[src/rtl/fibo_stream_gen.sv]
// Fibonacci-style term generator: F(0)=seed0, F(1)=seed1, F(k)=F(k-1)+F(k-2)
// up to F(order), optionally presenting every term on a valid/ready stream.
//
// state | meaning
// ------+-------------------------------------------------------------
// IDLE  | no sequence; waiting for start
// RUN   | generating terms, busy=1
// DONE  | finished normally; done/result (and overflow if WRAP) held
// OVF   | stopped before presenting an overflowed term; result=all-ones
module fibo_stream_gen #(
  parameter int DATA_WIDTH  = 64,
  parameter int ORDER_WIDTH = 16,
  parameter int WRAP        = 0
) (
  input  logic                   clk,
  input  logic                   rst_n,
  input  logic                   start,
  input  logic                   abort,
  input  logic [DATA_WIDTH-1:0]  seed0,
  input  logic [DATA_WIDTH-1:0]  seed1,
  input  logic [ORDER_WIDTH-1:0] order,
  input  logic                   stream_en,
  input  logic                   term_ready,
  output logic                   term_valid,
  output logic [DATA_WIDTH-1:0]  term,
  output logic [ORDER_WIDTH-1:0] term_idx,
  output logic                   busy,
  output logic                   done,
  output logic                   overflow,
  output logic [DATA_WIDTH-1:0]  result
);

  localparam logic [1:0] IDLE = 2'd0;
  localparam logic [1:0] RUN  = 2'd1;
  localparam logic [1:0] DONE = 2'd2;
  localparam logic [1:0] OVF  = 2'd3;

  logic [1:0]             state;
  logic [DATA_WIDTH-1:0]  cur;
  logic [DATA_WIDTH-1:0]  nxt;
  logic                   nxt_flag;   // nxt is (or follows) a term that overflowed
  logic [ORDER_WIDTH-1:0] idx;
  logic [ORDER_WIDTH-1:0] order_q;
  logic                   stream_q;
  logic [DATA_WIDTH:0]    sum;
  logic                   advance;
  logic                   last;

  assign sum        = {1'b0, cur} + {1'b0, nxt};
  assign busy       = (state == RUN);
  assign term_valid = busy && stream_q;
  assign term       = cur;
  assign term_idx   = idx;
  assign last       = (idx == order_q);
  // Abort wins over any advance in the same cycle.
  assign advance    = busy && !abort && (!stream_q || term_ready);

  // Sequencer: start/abort handling and term advance with overflow tracking.
  always_ff @(posedge clk or negedge rst_n) begin
    if (!rst_n) begin
      state    <= IDLE;
      cur      <= '0;
      nxt      <= '0;
      nxt_flag <= 1'b0;
      idx      <= '0;
      order_q  <= '0;
      stream_q <= 1'b0;
      done     <= 1'b0;
      overflow <= 1'b0;
      result   <= '0;
    end else begin
      case (state)
        IDLE, DONE, OVF: begin
          if (start) begin
            state    <= RUN;
            cur      <= seed0;
            nxt      <= seed1;
            nxt_flag <= 1'b0;
            idx      <= '0;
            order_q  <= order;
            stream_q <= stream_en;
            done     <= 1'b0;
            overflow <= 1'b0;
            result   <= '0;
          end
        end
        RUN: begin
          if (abort) begin
            state <= IDLE;
          end else if (advance) begin
            if (last) begin
              state  <= DONE;
              done   <= 1'b1;
              result <= cur;
            end else if (nxt_flag && (WRAP == 0)) begin
              // The next term is not representable: stop before showing it.
              state    <= OVF;
              overflow <= 1'b1;
              result   <= '1;
            end else begin
              cur      <= nxt;
              nxt      <= sum[DATA_WIDTH-1:0];
              nxt_flag <= sum[DATA_WIDTH] | nxt_flag;
              idx      <= idx + 1'b1;
              if (nxt_flag) begin
                overflow <= 1'b1;
              end
            end
          end
        end
        default: state <= IDLE;
      endcase
    end
  end

endmodule

[config.mk]
export PLATFORM = asap7
export DESIGN_NAME = fibo_stream_gen
export DESIGN_NICKNAME = d
export VERILOG_FILES = /design/src/rtl/fibo_stream_gen.sv
export SDC_FILE = /design/constraint.sdc
export NUM_CORES = 1
export LEC_CHECK = 0
export BUFFER_PORTS_ARGS = -buffer_cell BUFx2_ASAP7_75t_R
export CAP_MARGIN = 20
export CORE_MARGIN = 1
export CORE_UTILIZATION = 50
export CORNER = BC
export CTS_BUF_LIST = BUFx16f_ASAP7_75t_R
export DETAILED_ROUTE_END_ITERATION = 10
export PLACE_DENSITY = 0.84
export SETUP_SLACK_MARGIN = 40.0
export SYNTH_ARGS = -nofsm -noshare
export SYNTH_HDL_FRONTEND = slang
export SYNTH_SLANG_ARGS = --single-unit
export TNS_END_PERCENT = 20
[constraint.sdc]
# times in ps, capacitances in fF
create_clock -name clk -period 319 [get_ports clk]
set_clock_uncertainty 20 [all_clocks]
set_input_delay 15.95 -clock clk [delete_from_list [all_inputs] [get_ports clk]]
set_output_delay 15.95 -clock clk [all_outputs]
set_load 5 [all_outputs]
* After elaboration in Yosys (flattened, before gate mapping)
Index checks and enable logic that the tools add are counted.
** Storage, ports and cells
- Bits in registers :: 230
- Output and inout bits :: 148
- Input bits :: 150
- Word-level logic and storage cells :: 87
** Cells by class
- Equal/unequal tests :: 14
- Bitwise gates (word level) :: 1
- $add $sub $neg :: 2
- Reduce and logical (&&, ||, !) cells :: 15
- Multiplexer cells :: 45
** Operators with widths (number)
- 64-bit two-way mux :: 15
- 64-bit one-hot mux with 2 select lines :: 3
- 16-bit two-way mux :: 5
- 64-bit by 64-bit adder with 65-bit output :: 1
- 16-bit one-hot mux with 2 select lines :: 1
- 16-bit by 1-bit adder with 16-bit output (second input constant) :: 1
- 16-bit equality test :: 1
- 1-bit two-way mux :: 12
- 4-bit AND reduction :: 3
- 2-bit two-way mux :: 5
- 5-bit AND reduction :: 2
- 2-bit != test (second input constant) :: 4
- 2-bit by 1-bit != test with 1-bit output (second input constant) :: 3
- 1-bit one-hot mux with 2 select lines :: 3
- 2-bit equality test (second input constant) :: 2
- 4-bit by 2-bit != test with 1-bit output (second input constant) :: 1
- 2-bit one-hot mux with 2 select lines :: 1
- 1-bit logical AND :: 3
- 3-bit by 1-bit != test with 1-bit output (second input constant) :: 1
- 3-bit by 2-bit != test with 1-bit output (second input constant) :: 1
- 3-bit AND reduction :: 1
- 3-bit OR reduction :: 1
- 2-bit by 1-bit equality test with 1-bit output (second input constant) :: 1
- 1-bit logical NOT :: 2
- other kinds (4) :: 4

* Depth between registers and ports, before layout
Gate-level depths: netlist of the first run.
- Depth after elaboration :: 7
- Gate-level depth with buffers :: 11
- Mapped depth without buffers :: 11

* Worst setup path before layout of the first run
Ideal clock, no wire load.
- Path kind :: reg-to-reg
- Start point :: register cur[1] (netlist: term[1])
- End point :: register nxt[60]
- Period minus slack after synthesis :: 336.6 ps
- Required time :: 293.7 ps
- Arrival :: 311.4 ps
- Cell stages (with the launch flop) :: 12
- Path slack :: -17.6 ps
- Library setup time :: 5.3 ps
- Buffers on the path :: 0
- Path through :: DFFASRHQNx1 > INVx1 > FAx1 > MAJx2 > OA211x2 > OR4x1 > AO21x1 > AO31x2 > AND2x4 > OR5x1 > OA211x2 > OA21x2
** Between the ends
- Longest elaborated chain between the ends :: 6
** Ends and longest elaborated chain
- from (decl) :: RTL line 39 : logic [DATA_WIDTH-1:0] cur;
- from (signal assigned) :: RTL line 101 : cur <= nxt;
- 64-bit by 64-bit adder with 65-bit output :: RTL line 49 : assign sum = {1'b0, cur} + {1'b0, nxt};
- 64-bit two-way mux :: RTL line 95 : end else if (nxt_flag && (WRAP == 0)) begin
- 64-bit two-way mux :: RTL line 91 : if (last) begin
- 64-bit two-way mux :: RTL line 90 : end else if (advance) begin
- 64-bit two-way mux :: RTL line 88 : if (abort) begin
- 64-bit one-hot mux with 2 select lines :: RTL line 72 : case (state)
- to (signal assigned) :: RTL line 102 : nxt <= sum[DATA_WIDTH-1:0];
- to (decl) :: RTL line 40 : logic [DATA_WIDTH-1:0] nxt;
Every way passes these cells. The select of a mux whose other input is x is not followed.
A chain may end at the register's enable or synchronous reset.

* Worst setup path after layout of the first run
- Start point :: register nxt[0]
- End point :: register nxt[44]
** Between the ends
- Longest elaborated chain between the ends :: 6
** Ends and longest elaborated chain (RTL line)
- 64-bit by 64-bit adder with 65-bit output :: 49
- 64-bit two-way mux :: 95
- 64-bit two-way mux :: 91
- 64-bit two-way mux :: 90
- 64-bit two-way mux :: 88
- 64-bit one-hot mux with 2 select lines :: 72
Every way passes these cells. The select of a mux whose other input is x is not followed.

==> qor.yml, run 1 <==
finish:
  finish.instance_area_um2: 385
  post_layout_nonfiller_instances: 3567
  final_layout_size_suffix_gt1_frac: 0.505
  area_delta_synth_final_pct: 35.5
  n_antenna_cell: 0
  fillerInstances: 2375
  design.final.nets: 3534
synth:
  synth-seq-cells: 230
  synth_area_per_cell_um2: 0.129
  synth_area_um2: 284
  synth_sequential_area_ratio: 0.307
  dominantRegCellSynth: "DFFASRHQNx1_ASAP7_75t_R"
  synth-simple-area-share: 0.194
  asyncSetResetFlopFracSynth: 1.00
  yosysWarningCount: 1
  combinational_family_with_the_most_area_after_synthesis: "compound AO/OA/AOI/OAI gates"
  synthAdderAreaFrac: 0.0164
  synth_cells: 2198
  netlist-cell-type-count: 48
  area_share_of_xor_xnor_cells_in_the_synthesized_design: 0.0858
  synth_compound_area_frac: 0.307
global_routing:
  grt_util_m4: 0.0427
  groute.layer.m2.usage: 0.332
  grt_first_pass_wirelength_um: 13800
  grt_max_degree: 61
  global_route.usage.total: 0.160
  globalRouteOverflowTotal: 0
  grt_m3_usage: 0.352
  gr-max-usage-layer: "M3"
  vias_in_the_first_global_route: 25700
routing:
  drt-initial-drc-count: 800
  via_per_inst: 7.86
  detailedRoute.firstPassIterationCount: 5
  route.antenna.remaining_nets: 0
  dr_total_vias: 28100
  detail_route.wl_per_cell_um: 2.64
  post-route-drc-count: 0
  routed_wirelength_um: 9420
setup_path:
  crit_start: "nxt[0]"
  critical_path.startpoint_type: "flop"
  reg2reg_slack_ps: -12
  cp_max_fo: 5
  critical_path.reg2reg.startpoint: "nxt[0]"
  r2r.worst_path.cells: 12
  timing.critical_path.arrival_ps: 353
  end_kind: "flop"
  worst_ep_required_time_ps: 340
  critPathKind: "flop to flop"
  r2r_end: "nxt[44]"
worst_hold_path:
  worst_hold_startpoint: "seed1[37]"
  hold_path_depth: 7
  min_delay_worst_endpoint: "nxt[37]"
  hp-class: "input pin to flop"
sta:
  number_of_max_slew_violations_in_the_final_report: 0
  setup_repair_after_global_routing_missed_its_margin: "true"
  postLayoutSetupSlackWorst_ps: -12.5
  finalHoldViolCount: 0
  max_slew_margin: 0.243
  setup_viol_count_final: 34
  worst_slew_pin_slew_ps: 242
  post-route-min-period_ps: 331
  fin_setup_tns_ps: -190
  fin_crit_sh: 1.04
  achievable-frequency_ghz: 3.02
power_and_ir_drop:
  power.density_cell_area_mw_per_mm2: 35800
  p_leak_nw: 224
  ir_drop_worst_vdd_mv: 11.0
  totalPowerFinal_w: 0.0138
die:
  core.rowCount: 88
  die_height_um: 25.8
  starting_density_of_the_core: 0.502
  die_span_in_x_um: 25.8
  ios: 298
  die-area_um2: 668
  core-area_um2: 566
clock_network:
  worst_skew_pair_latency_ps: 58
  clock_sink_count: 230
  cts_made_buffers: 15
  clk_pin_slew_worst_paths_ps: 15
  htree_levels: 1
  cts.path.max_buffers: 3
  clk_root_buffer_cell: "BUFx16f_ASAP7_75t_R"
  tritoncts_clock_tree: "built"
placement:
  routabilityCongestion: 0.627
  placed_cell_area_um2: 326
  placedCellCount: 2907
  buffer_ports.inserted: 297
  place_hpwl_um: 6120
outcome:
  failing_checks: "setup timing"
  run_status: "complete, but fails checks"
job:
  drv_cap: 0
==> where the power goes <==
part | total [W] | internal, W | switching [W]
clock network | 0.000891 | 0.000446 | 0.000445
logic | 0.0106 | 0.00516 | 0.00545
registers | 0.00229 | 0.00169 | 0.000594
total | 0.0138 | 0.00730 | 0.00649
==> synthesized netlist by cell type (all sizes together) (10+ instances only) <==
cell | instances | share of area
BUF | 208 | 0.055
AND2 | 68 | 0.021
OAI21 | 133 | 0.055
XNOR2 | 94 | 0.053
OR3 | 51 | 0.016
AOI22 | 40 | 0.021
MAJ | 34 | 0.016
AOI21 | 95 | 0.039
INV | 231 | 0.036
OR4 | 55 | 0.020
OAI22 | 19 | 0.0097
OA21 | 75 | 0.027
NAND2 | 128 | 0.039
AND5 | 14 | 0.0057
NOR2 | 82 | 0.026
OR2 | 57 | 0.018
OA211 | 78 | 0.032
AOI211 | 10 | 0.0062
AND3 | 68 | 0.021
AND4 | 57 | 0.020
AO21 | 198 | 0.061
XOR2 | 58 | 0.033
AO221 | 27 | 0.014
DFFASRHQN | 230 | 0.31
AO32 | 15 | 0.0062
AO22 | 13 | 0.0060
==> worst max-delay path, cell delays in order (launching register included) <==
cell                     delay, ps
DFFASRHQNx1_ASAP7_75t_R         47
NOR2x1_ASAP7_75t_R              16
FAx1_ASAP7_75t_R                22
MAJx2_ASAP7_75t_R               27
OA211x2_ASAP7_75t_R             27
OR4x1_ASAP7_75t_R               33
AO21x2_ASAP7_75t_R              24
AO31x2_ASAP7_75t_R              15
AND2x4_ASAP7_75t_R              16
BUFx6f_ASAP7_75t_R              14
XNOR2x2_ASAP7_75t_R             19
AO22x2_ASAP7_75t_R              20
AOI22x1_ASAP7_75t_R             10
==> cell type report <==
type                       count  area (µm²)  share of cell area
tie                          230        10.1              0.0261
multi-input combinational   1531         173               0.449
clock inverter                10       0.962             0.00250
clock buffer                  15        4.81              0.0125
inverter                     231        10.3              0.0268
sequential                   230        87.2               0.226
tap                          176        5.13              0.0133
timing repair buffer        1144        93.7               0.243
==> routing by layer <==
layer  routed length (µm)  vias up
M1                      -     9798
M2                   2670    14800
M3                   4880     2957
M4                   1410      449
M5                    467        4
M6                      1        0
M7                      0        -
==> worst max-delay path by stage <==
stage          slack (ps)  cells after the start  endpoint
6_report              -12                     12   nxt[44]
5_1_grt               -16                     12   nxt[44]
4_1_cts               -10                     11   nxt[54]
3_5_place_dp          -10                     11   nxt[54]
3_3_place_gp           -6                     11   nxt[54]
2_1_floorplan          -7                     11   nxt[60]
==> flip-flops by register name (all words and copies together) (netlist names) <==
name,cells
state,2
overflow,1
term_idx,16
done,1
nxt,64
result,64
stream_q,1
nxt_flag,1
order_q,16
term,64
==> cell usage in the layout (no fill, tap or decap), types with 34 or more instances in the layout <==
cell type,synthesis,final
OR3x1_ASAP7_75t_R,48,48
XNOR2x2_ASAP7_75t_R,94,94
AND3x1_ASAP7_75t_R,68,65
NAND2x1_ASAP7_75t_R,128,124
OR2x2_ASAP7_75t_R,57,57
OAI21x1_ASAP7_75t_R,133,133
AOI22x1_ASAP7_75t_R,40,40
AND2x2_ASAP7_75t_R,67,63
OA21x2_ASAP7_75t_R,75,75
BUFx3_ASAP7_75t_R,16,242
AND4x1_ASAP7_75t_R,57,56
AOI21x1_ASAP7_75t_R,95,95
OR4x1_ASAP7_75t_R,51,51
BUFx6f_ASAP7_75t_R,0,36
BUFx2_ASAP7_75t_R,188,839
INVx1_ASAP7_75t_R,230,227
NOR2x1_ASAP7_75t_R,80,80
OA211x2_ASAP7_75t_R,78,78
DFFASRHQNx1_ASAP7_75t_R,230,230
AO21x1_ASAP7_75t_R,197,185
TIEHIx1_ASAP7_75t_R,1,230
XOR2x2_ASAP7_75t_R,58,58
MAJx2_ASAP7_75t_R,34,34
==> cells by family (layout without fill, tap and decap cells) <==
| family | count (synthesis) | in the layout |
|---|---|---|
| xor+xnor | 152 | 152 |
| fa+ha+maj | 35 | 35 |
| buf+inv | 439 | 1400 |
| other cells | 1 | 230 |
| compound gates | 746 | 746 |
| simple gates | 595 | 598 |
| flops | 230 | 230 |
==> through the flow <==
stage	util	hold WS [ps]	setup slack (ps)
floorplan	-	-21.0	-6.84
global placement	0.576	10.8	-5.96
detailed placement	0.576	11.2	-10.4
CTS	0.669	0.0202	-10.1
global route	0.681	1.48	-16.5
finish	0.681	2.90	-12.5
==> what timing repair did <==
item / in CTS / in global routing
setup buffers: 41 / 39
hold buffers: 542 / 0
cloned: 7 / 6
endpoints found under the setup margin: 219 / 210
pin swaps: 122 / 138
hold endpoints to repair: 214 / 0
gates resized for setup: 70 / 53
Note: power is estimated with default switching activity, not from simulation.
==> run 2, diff against run 1 <==
--- a/config.mk
+++ b/config.mk
@@ -12,7 +12,7 @@
 export CORNER = BC
 export CTS_BUF_LIST = BUFx16f_ASAP7_75t_R
 export DETAILED_ROUTE_END_ITERATION = 10
-export PLACE_DENSITY = 0.84
+export PLACE_DENSITY = 0.81
 export SETUP_SLACK_MARGIN = 40.0
 export SYNTH_ARGS = -nofsm -noshare
 export SYNTH_HDL_FRONTEND = slang
==> constraint.sdc (replaced) <==
# times in ps, capacitances in fF
create_clock -name clk -period 410 [get_ports clk]
set_clock_uncertainty 20 [all_clocks]
set_input_delay 20.5 -clock clk [delete_from_list [all_inputs] [get_ports clk]]
set_output_delay 20.5 -clock clk [all_outputs]
set_load 5 [all_outputs]
==> qor.yml, run 2 (synthesis gave the netlist of run 1 again) <==
outcome:
  run_status: "finished, final reports clean"
global_routing:
  grt_max_degree: 88  # +44%
  globalRouteOverflowTotal: 0  # unchanged
  grt_first_pass_wirelength_um: 12300  # -11%
  global_route.usage.total: 0.141  # -0.0190
  vias_in_the_first_global_route: 23400  # -9.0%
finish:
  final_core_utilization: 0.619  # -0.0618
  design.final.nets: 3192  # -9.7%
  n_antenna_cell: 0  # unchanged
  finish.instance_area_um2: 350  # -9.1%
  fillerInstances: 2729  # +15%
  area_delta_synth_final_pct: 23.2
  most_frequent_standard_cell_in_the_layout_excluding_fill_and_tap_cells: "BUFx2_ASAP7_75t_R"
  final_layout_size_suffix_gt1_frac: 0.442  # -0.0628
  layout_common_cells: "768 x BUFx2_ASAP7_75t_R, 230 x DFFASRHQNx1_ASAP7_75t_R, 230 x TIEHIx1_ASAP7_75t_R, 228 x INVx1_ASAP7_75t_R, 195 x AO21x1_ASAP7_75t_R"
die:
  starting_density_of_the_core: 0.502  # unchanged
  ios: 298  # unchanged
  die-area_um2: 668  # unchanged
  die_span_in_x_um: 25.8  # unchanged
  die_height_um: 25.8  # unchanged
  core.rowCount: 88  # unchanged
  core-area_um2: 566  # unchanged
routing:
  drt-initial-drc-count: 720  # -10%
  detailedRoute.firstPassIterationCount: 4  # -1
  via_per_inst: 7.87  # about the same
  routed_wirelength_um: 8050  # -15%
  detail_route.wl_per_cell_um: 2.50  # -5.5%
  dr_total_vias: 25400  # -9.5%
  route.antenna.remaining_nets: 0  # unchanged
  post-route-drc-count: 0  # unchanged
clock_network:
  clock_sink_count: 230  # unchanged
  cts_made_buffers: 15  # unchanged
  clk_pin_slew_worst_paths_ps: 18  # +3 ps
  clk_root_buffer_cell: "BUFx16f_ASAP7_75t_R"
  cts.path.max_buffers: 3  # unchanged
  tritoncts_clock_tree: "built"
  worst_skew_pair_latency_ps: 59  # about the same
  htree_levels: 1  # unchanged
sta:
  worst_hold_slack_ps: 2.01  # -0.890 ps
  fin_setup_tns_ps: 0  # +190 ps
  setup_repair_after_global_routing_missed_its_margin: "true"
  max_slew_margin: 0.270  # +0.0271
  number_of_max_slew_violations_in_the_final_report: 0  # unchanged
  fin_crit_sh: 0.893  # -0.146
  post-route-min-period_ps: 366  # +34.7 ps
  finalHoldViolCount: 0  # unchanged
  setup_viol_count_final: 0  # -100%
  achievable-frequency_ghz: 2.73  # -9.5%
  worst_slew_pin_slew_ps: 234  # -8.66 ps
power_and_ir_drop:
  totalPowerFinal_w: 0.00975  # -29%
  power.density_cell_area_mw_per_mm2: 27800  # -22%
  share_clk_of_total_power: 0.073  # +0.008
  proportion_of_power_drawn_by_flip_flops_and_latches: 0.219  # +0.053
  internal-power_w: 0.00503  # -31%
  ir_drop_worst_vdd_mv: 9.43  # -14%
  combinationalPowerShare: 0.708  # -0.062
  switching_share: 0.484  # +0.0134
  power.switching_w: 0.00472  # -27%
  p_leak_nw: 194  # -14%
worst_hold_path:
  hp-class: "input pin to flop"
  hold_path_depth: 6  # -1
setup_path:
  critPathKind: "flop to flop"
  critical_path.startpoint_type: "flop"
  end_kind: "flop"
  r2r.worst_path.cells: 13  # +1
  timing.critical_path.arrival_ps: 388  # +35 ps
  worst_ep_required_time_ps: 431  # +91 ps
  cp_max_fo: 5  # unchanged
job:
  drv_cap: 0  # unchanged
placement:
  placed_cell_area_um2: 309  # -5.2%
  buffer_ports.inserted: 297  # unchanged
  routabilityCongestion: 0.620  # -1.2%
  place_hpwl_um: 5700  # -6.8%
==> run 2: cell count changes in the layout (fill, tap and decap cells not counted), sizes merged <==
cell / previous run / this run
BUF: 1159 / 820
NAND2: 129 / 128
AND2: 70 / 68
CKINVDC: 1 / 2
INV: 240 / 239
==> run 2: final timing paths <==
| path | startpoint | to | slack (ps) |
|---|---|---|---|
| max | term[0] | nxt[28] | 44 |
| min | order[3] | order_q[3] | 2 |
| max reg2reg | term[0] | nxt[28] | 44 |
| min reg2reg | result[50] | result[50] | 18 |
| max in group asynchronous | rst_n | result[44] | 248 |
| min in group asynchronous | rst_n | nxt[7] | 3 |
==> run 2: power by group through the flow <==
stage	Clock, W	Combinational, W	Sequential [W]
after floorplan	0	0.00631	0.00152
after global placement	0	0.00633	0.00212
after detailed placement	0	0.00641	0.00214
after CTS	0.000709	0.00680	0.00212
after global routing	0.000735	0.00712	0.00216
final	0.000711	0.00691	0.00213
==> run 2: metrics by stage <==
step,cells,setup WS (ps)
2_1_floorplan,2427,73.4
3_3_place_gp,2726,40.7
3_5_place_dp,2726,38.1
4_1_cts,3223,44.4
5_1_grt,3225,38.6
6_report,3225,43.8
==> run 2: metal layers <==
layer  wire length (µm)  global-route usage
M2                 2580               0.312
M3                 4140               0.306
M4                 1040              0.0320
M5                  297              0.0307
M6                    1            0.000186
M7                    3            0.000500
==> run 2: what timing repair did <==
action | CTS | global route
endpoints found under the setup margin | 1 | 7
hold buffers | 472 | 0
gates cloned | 0 | 0
endpoints found under the hold margin | 303 | 0
resized for setup | 1 | 2
pin swaps | 0 | 1
setup buffers | 0 | 2
==> run 2: worst max-delay path, stage by stage, from the launching register on <==
cell                     delay [ps]
DFFASRHQNx1_ASAP7_75t_R          55
NOR2x1_ASAP7_75t_R               21
FAx1_ASAP7_75t_R                 22
MAJx2_ASAP7_75t_R                27
OA211x2_ASAP7_75t_R              27
OR4x1_ASAP7_75t_R                34
AO21x2_ASAP7_75t_R               24
AND2x2_ASAP7_75t_R               19
OA21x2_ASAP7_75t_R               22
XNOR2x2_ASAP7_75t_R              25
OAI22x1_ASAP7_75t_R               8
BUFx2_ASAP7_75t_R                18
AOI22x1_ASAP7_75t_R               9
BUFx2_ASAP7_75t_R                16
==> run 2: layout make-up <==
cell class	instances	area, µm²	share of cell area
Sequential cell	230	87.2	0.249
Clock inverter	10	1.39	0.00395
Tap cell	176	5.13	0.0147
Multi-Input combinational cell	1528	172	0.490
Tie cell	230	10.1	0.0287
Timing Repair Buffer	805	59.8	0.171
Inverter	231	10.2	0.0290
Clock buffer	15	4.81	0.0137
==> run 3, diff against run 2 <==
--- a/config.mk
+++ b/config.mk
@@ -7,12 +7,14 @@
 export LEC_CHECK = 0
 export BUFFER_PORTS_ARGS = -buffer_cell BUFx2_ASAP7_75t_R
 export CAP_MARGIN = 20
+export CELL_PAD_IN_SITES_DETAIL_PLACEMENT = 1
+export CELL_PAD_IN_SITES_GLOBAL_PLACEMENT = 2
 export CORE_MARGIN = 1
-export CORE_UTILIZATION = 50
+export CORE_UTILIZATION = 42
 export CORNER = BC
 export CTS_BUF_LIST = BUFx16f_ASAP7_75t_R
 export DETAILED_ROUTE_END_ITERATION = 10
-export PLACE_DENSITY = 0.81
+export PLACE_DENSITY = 0.95
 export SETUP_SLACK_MARGIN = 40.0
 export SYNTH_ARGS = -nofsm -noshare
 export SYNTH_HDL_FRONTEND = slang
==> qor.yml, run 3 (synthesis gave the netlist of run 1 again) <==
die:
  die-area_um2: 785  # +18%
  ios: 298  # unchanged
  die_span_in_x_um: 28.0  # +8.4%
  core.rowCount: 96  # +9.1%
  die_height_um: 28.0  # +8.4%
  starting_density_of_the_core: 0.422  # -0.0802
  core-area_um2: 673  # +19%
clock_network:
  clk_root_buffer_cell: "BUFx16f_ASAP7_75t_R"
  postCtsResizedCells: 0  # -1
  htree_levels: 1  # unchanged
  cts_made_buffers: 15  # unchanged
  worst_skew_pair_latency_ps: 59  # about the same
  cts.path.max_buffers: 3  # unchanged
  clk_pin_slew_worst_paths_ps: 25  # +7 ps
  clock_sink_count: 230  # unchanged
  tritoncts_clock_tree: "built"
setup_path:
  r2r_end: "nxt[3]"
  critPathKind: "flop to flop"
  critical_path.reg2reg.startpoint: "term_idx[8]"
  worst_ep_required_time_ps: 430  # -2 ps
  critical_path.startpoint_type: "flop"
  timing.critical_path.arrival_ps: 386  # -2 ps
  reg2reg_slack_ps: 44  # about the same
  end_kind: "flop"
  cp_max_fo: 38  # +33
  crit_start: "term_idx[8]"
  r2r.worst_path.cells: 11  # -2
power_and_ir_drop:
  ir_drop_worst_vdd_mv: 8.36  # -11%
  share_clk_of_total_power: 0.069  # -0.004
  power.switching_w: 0.00480  # +1.7%
  switching_share: 0.488  # +0.00426
  internal-power_w: 0.00503  # about the same
  proportion_of_power_drawn_by_flip_flops_and_latches: 0.217  # -0.002
  p_leak_nw: 194  # +0.23%
  power.density_cell_area_mw_per_mm2: 27900  # +0.13%
  combinationalPowerShare: 0.713  # +0.005
  totalPowerFinal_w: 0.00984  # +0.83%
sta:
  fin_crit_sh: 0.893  # about the same
  fin_setup_tns_ps: 0  # unchanged
  setup_viol_count_final: 0  # unchanged
  post-route-min-period_ps: 366  # +0.0626 ps
  setup_repair_after_global_routing_missed_its_margin: "false"
  worst_slew_pin_slew_ps: 254  # +20.4 ps
  number_of_max_slew_violations_in_the_final_report: 0  # unchanged
  max_slew_margin: 0.206  # -0.0637
  finalHoldViolCount: 0  # unchanged
  achievable-frequency_ghz: 2.73  # about the same
  worst_hold_slack_ps: 0.153  # -1.86 ps
finish:
  design.final.nets: 3210  # +0.56%
  finish.instance_area_um2: 353  # +0.70%
  n_antenna_cell: 0  # unchanged
  final_core_utilization: 0.524  # -0.0951
  most_frequent_standard_cell_in_the_layout_excluding_fill_and_tap_cells: "BUFx2_ASAP7_75t_R"
  layout_common_cells: "781 x BUFx2_ASAP7_75t_R, 231 x INVx1_ASAP7_75t_R, 230 x DFFASRHQNx1_ASAP7_75t_R, 230 x TIEHIx1_ASAP7_75t_R, 196 x AO21x1_ASAP7_75t_R"
  fillerInstances: 4862  # +78%
  area_delta_synth_final_pct: 24.1
  final_layout_size_suffix_gt1_frac: 0.444  # +0.00146
global_routing:
  vias_in_the_first_global_route: 24400  # +4.2%
  globalRouteOverflowTotal: 0  # unchanged
  grt_max_degree: 115  # +31%
  global_route.usage.total: 0.136  # -0.00435
  grt_first_pass_wirelength_um: 13800  # +12%
outcome:
  run_status: "finished, final reports clean"
routing:
  drt-initial-drc-count: 520  # -28%
  wl_m2_um: 3130  # +21%
  route.m3.wl_um: 4810  # +16%
  routed_wirelength_um: 9210  # +14%
  via_per_inst: 7.74  # -1.6%
  post-route-drc-count: 0  # unchanged
  dr_total_vias: 25600  # +0.88%
  route.antenna.remaining_nets: 0  # unchanged
  detail_route.wl_per_cell_um: 2.79  # +12%
  detailedRoute.firstPassIterationCount: 4  # unchanged
  routed-wl-m4_um: 943  # -9.2%
worst_hold_path:
  hp-class: "input pin to flop"
  hold_path_depth: 6  # unchanged
  min_delay_worst_endpoint: "order_q[14]"
  worst_hold_startpoint: "order[14]"
placement:
  routabilityCongestion: 0.613  # -1.1%
  buffer_ports.inserted: 297  # unchanged
  placed_cell_area_um2: 312  # +0.77%
  place_hpwl_um: 6330  # +11%
job:
  drv_cap: 0  # unchanged
run 3: layout make-up:
cell class | instances | area [µm²] | area share
Sequential cell | 230 | 87.2 | 0.247
Clock buffer | 15 | 4.81 | 0.0136
Multi-Input combinational cell | 1528 | 172 | 0.487
Clock inverter | 9 | 0.656 | 0.00186
Timing Repair Buffer | 823 | 61.2 | 0.174
Tap cell | 241 | 7.03 | 0.0199
Tie cell | 230 | 10.1 | 0.0285
Inverter | 231 | 10.1 | 0.0288
run 3: power by group through the flow:
stage | clock [W] | combinational, W | sequential (W)
2_1_floorplan | 0 | 0.00631 | 0.00152
3_3_place_gp | 0 | 0.00644 | 0.00212
3_5_place_dp | 0 | 0.00652 | 0.00214
4_1_cts | 0.000682 | 0.00690 | 0.00212
5_1_grt | 0.000705 | 0.00724 | 0.00217
6_report | 0.000681 | 0.00702 | 0.00214
run 3: worst max-delay path, stage by stage (launching register included):
cell and delay [ps]:
DFFASRHQNx1_ASAP7_75t_R 52, XNOR2x2_ASAP7_75t_R 26, AND4x1_ASAP7_75t_R 21, AND5x1_ASAP7_75t_R 28, AND3x2_ASAP7_75t_R 30, OR3x2_ASAP7_75t_R 24
AND2x4_ASAP7_75t_R 36, BUFx6f_ASAP7_75t_R 34, AOI211x1_ASAP7_75t_R 16, BUFx2_ASAP7_75t_R 24, AOI21x1_ASAP7_75t_R 9, BUFx2_ASAP7_75t_R 15
run 3: worst max-delay path by stage:
| stage | to | slack, ps | depth (start not counted) |
|---|---|---|---|
| final | nxt[3] | 44 | 11 |
| after global routing | nxt[3] | 41 | 11 |
| after CTS | nxt[46] | 50 | 12 |
| after detailed placement | nxt[54] | 61 | 11 |
| after global placement | nxt[60] | 68 | 11 |
| after floorplan | nxt[60] | 73 | 11 |
run 3: per-stage QoR:
| stage | instances | setup WS (ps) |
|---|---|---|
| 6_report | 3307 | 43.8 |
| 4_1_cts | 3304 | 50.3 |
| 5_1_grt | 3307 | 40.9 |
| 2_1_floorplan | 2427 | 73.4 |
| 3_3_place_gp | 2796 | 68.0 |
| 3_5_place_dp | 2796 | 61.5 |
run 3: per-layer routing:
layer  part of all wire  vias to the layer above  global-route usage
M1                    -                     9146                   -
M2                 0.34                    14500               0.298
M3                 0.52                     1723               0.301
M4                 0.10                      280              0.0306
M5                0.036                        0              0.0305
M6                    0                        0                   0
M7                    0                        -                   0
run 3: what timing repair did:
| item | in CTS | in global routing |
|---|---|---|
| endpoints found under the hold margin | 250 | 1 |
| hold buffers | 484 | 1 |
| setup endpoints to repair | 0 | 1 |
| setup buffers | 0 | 2 |
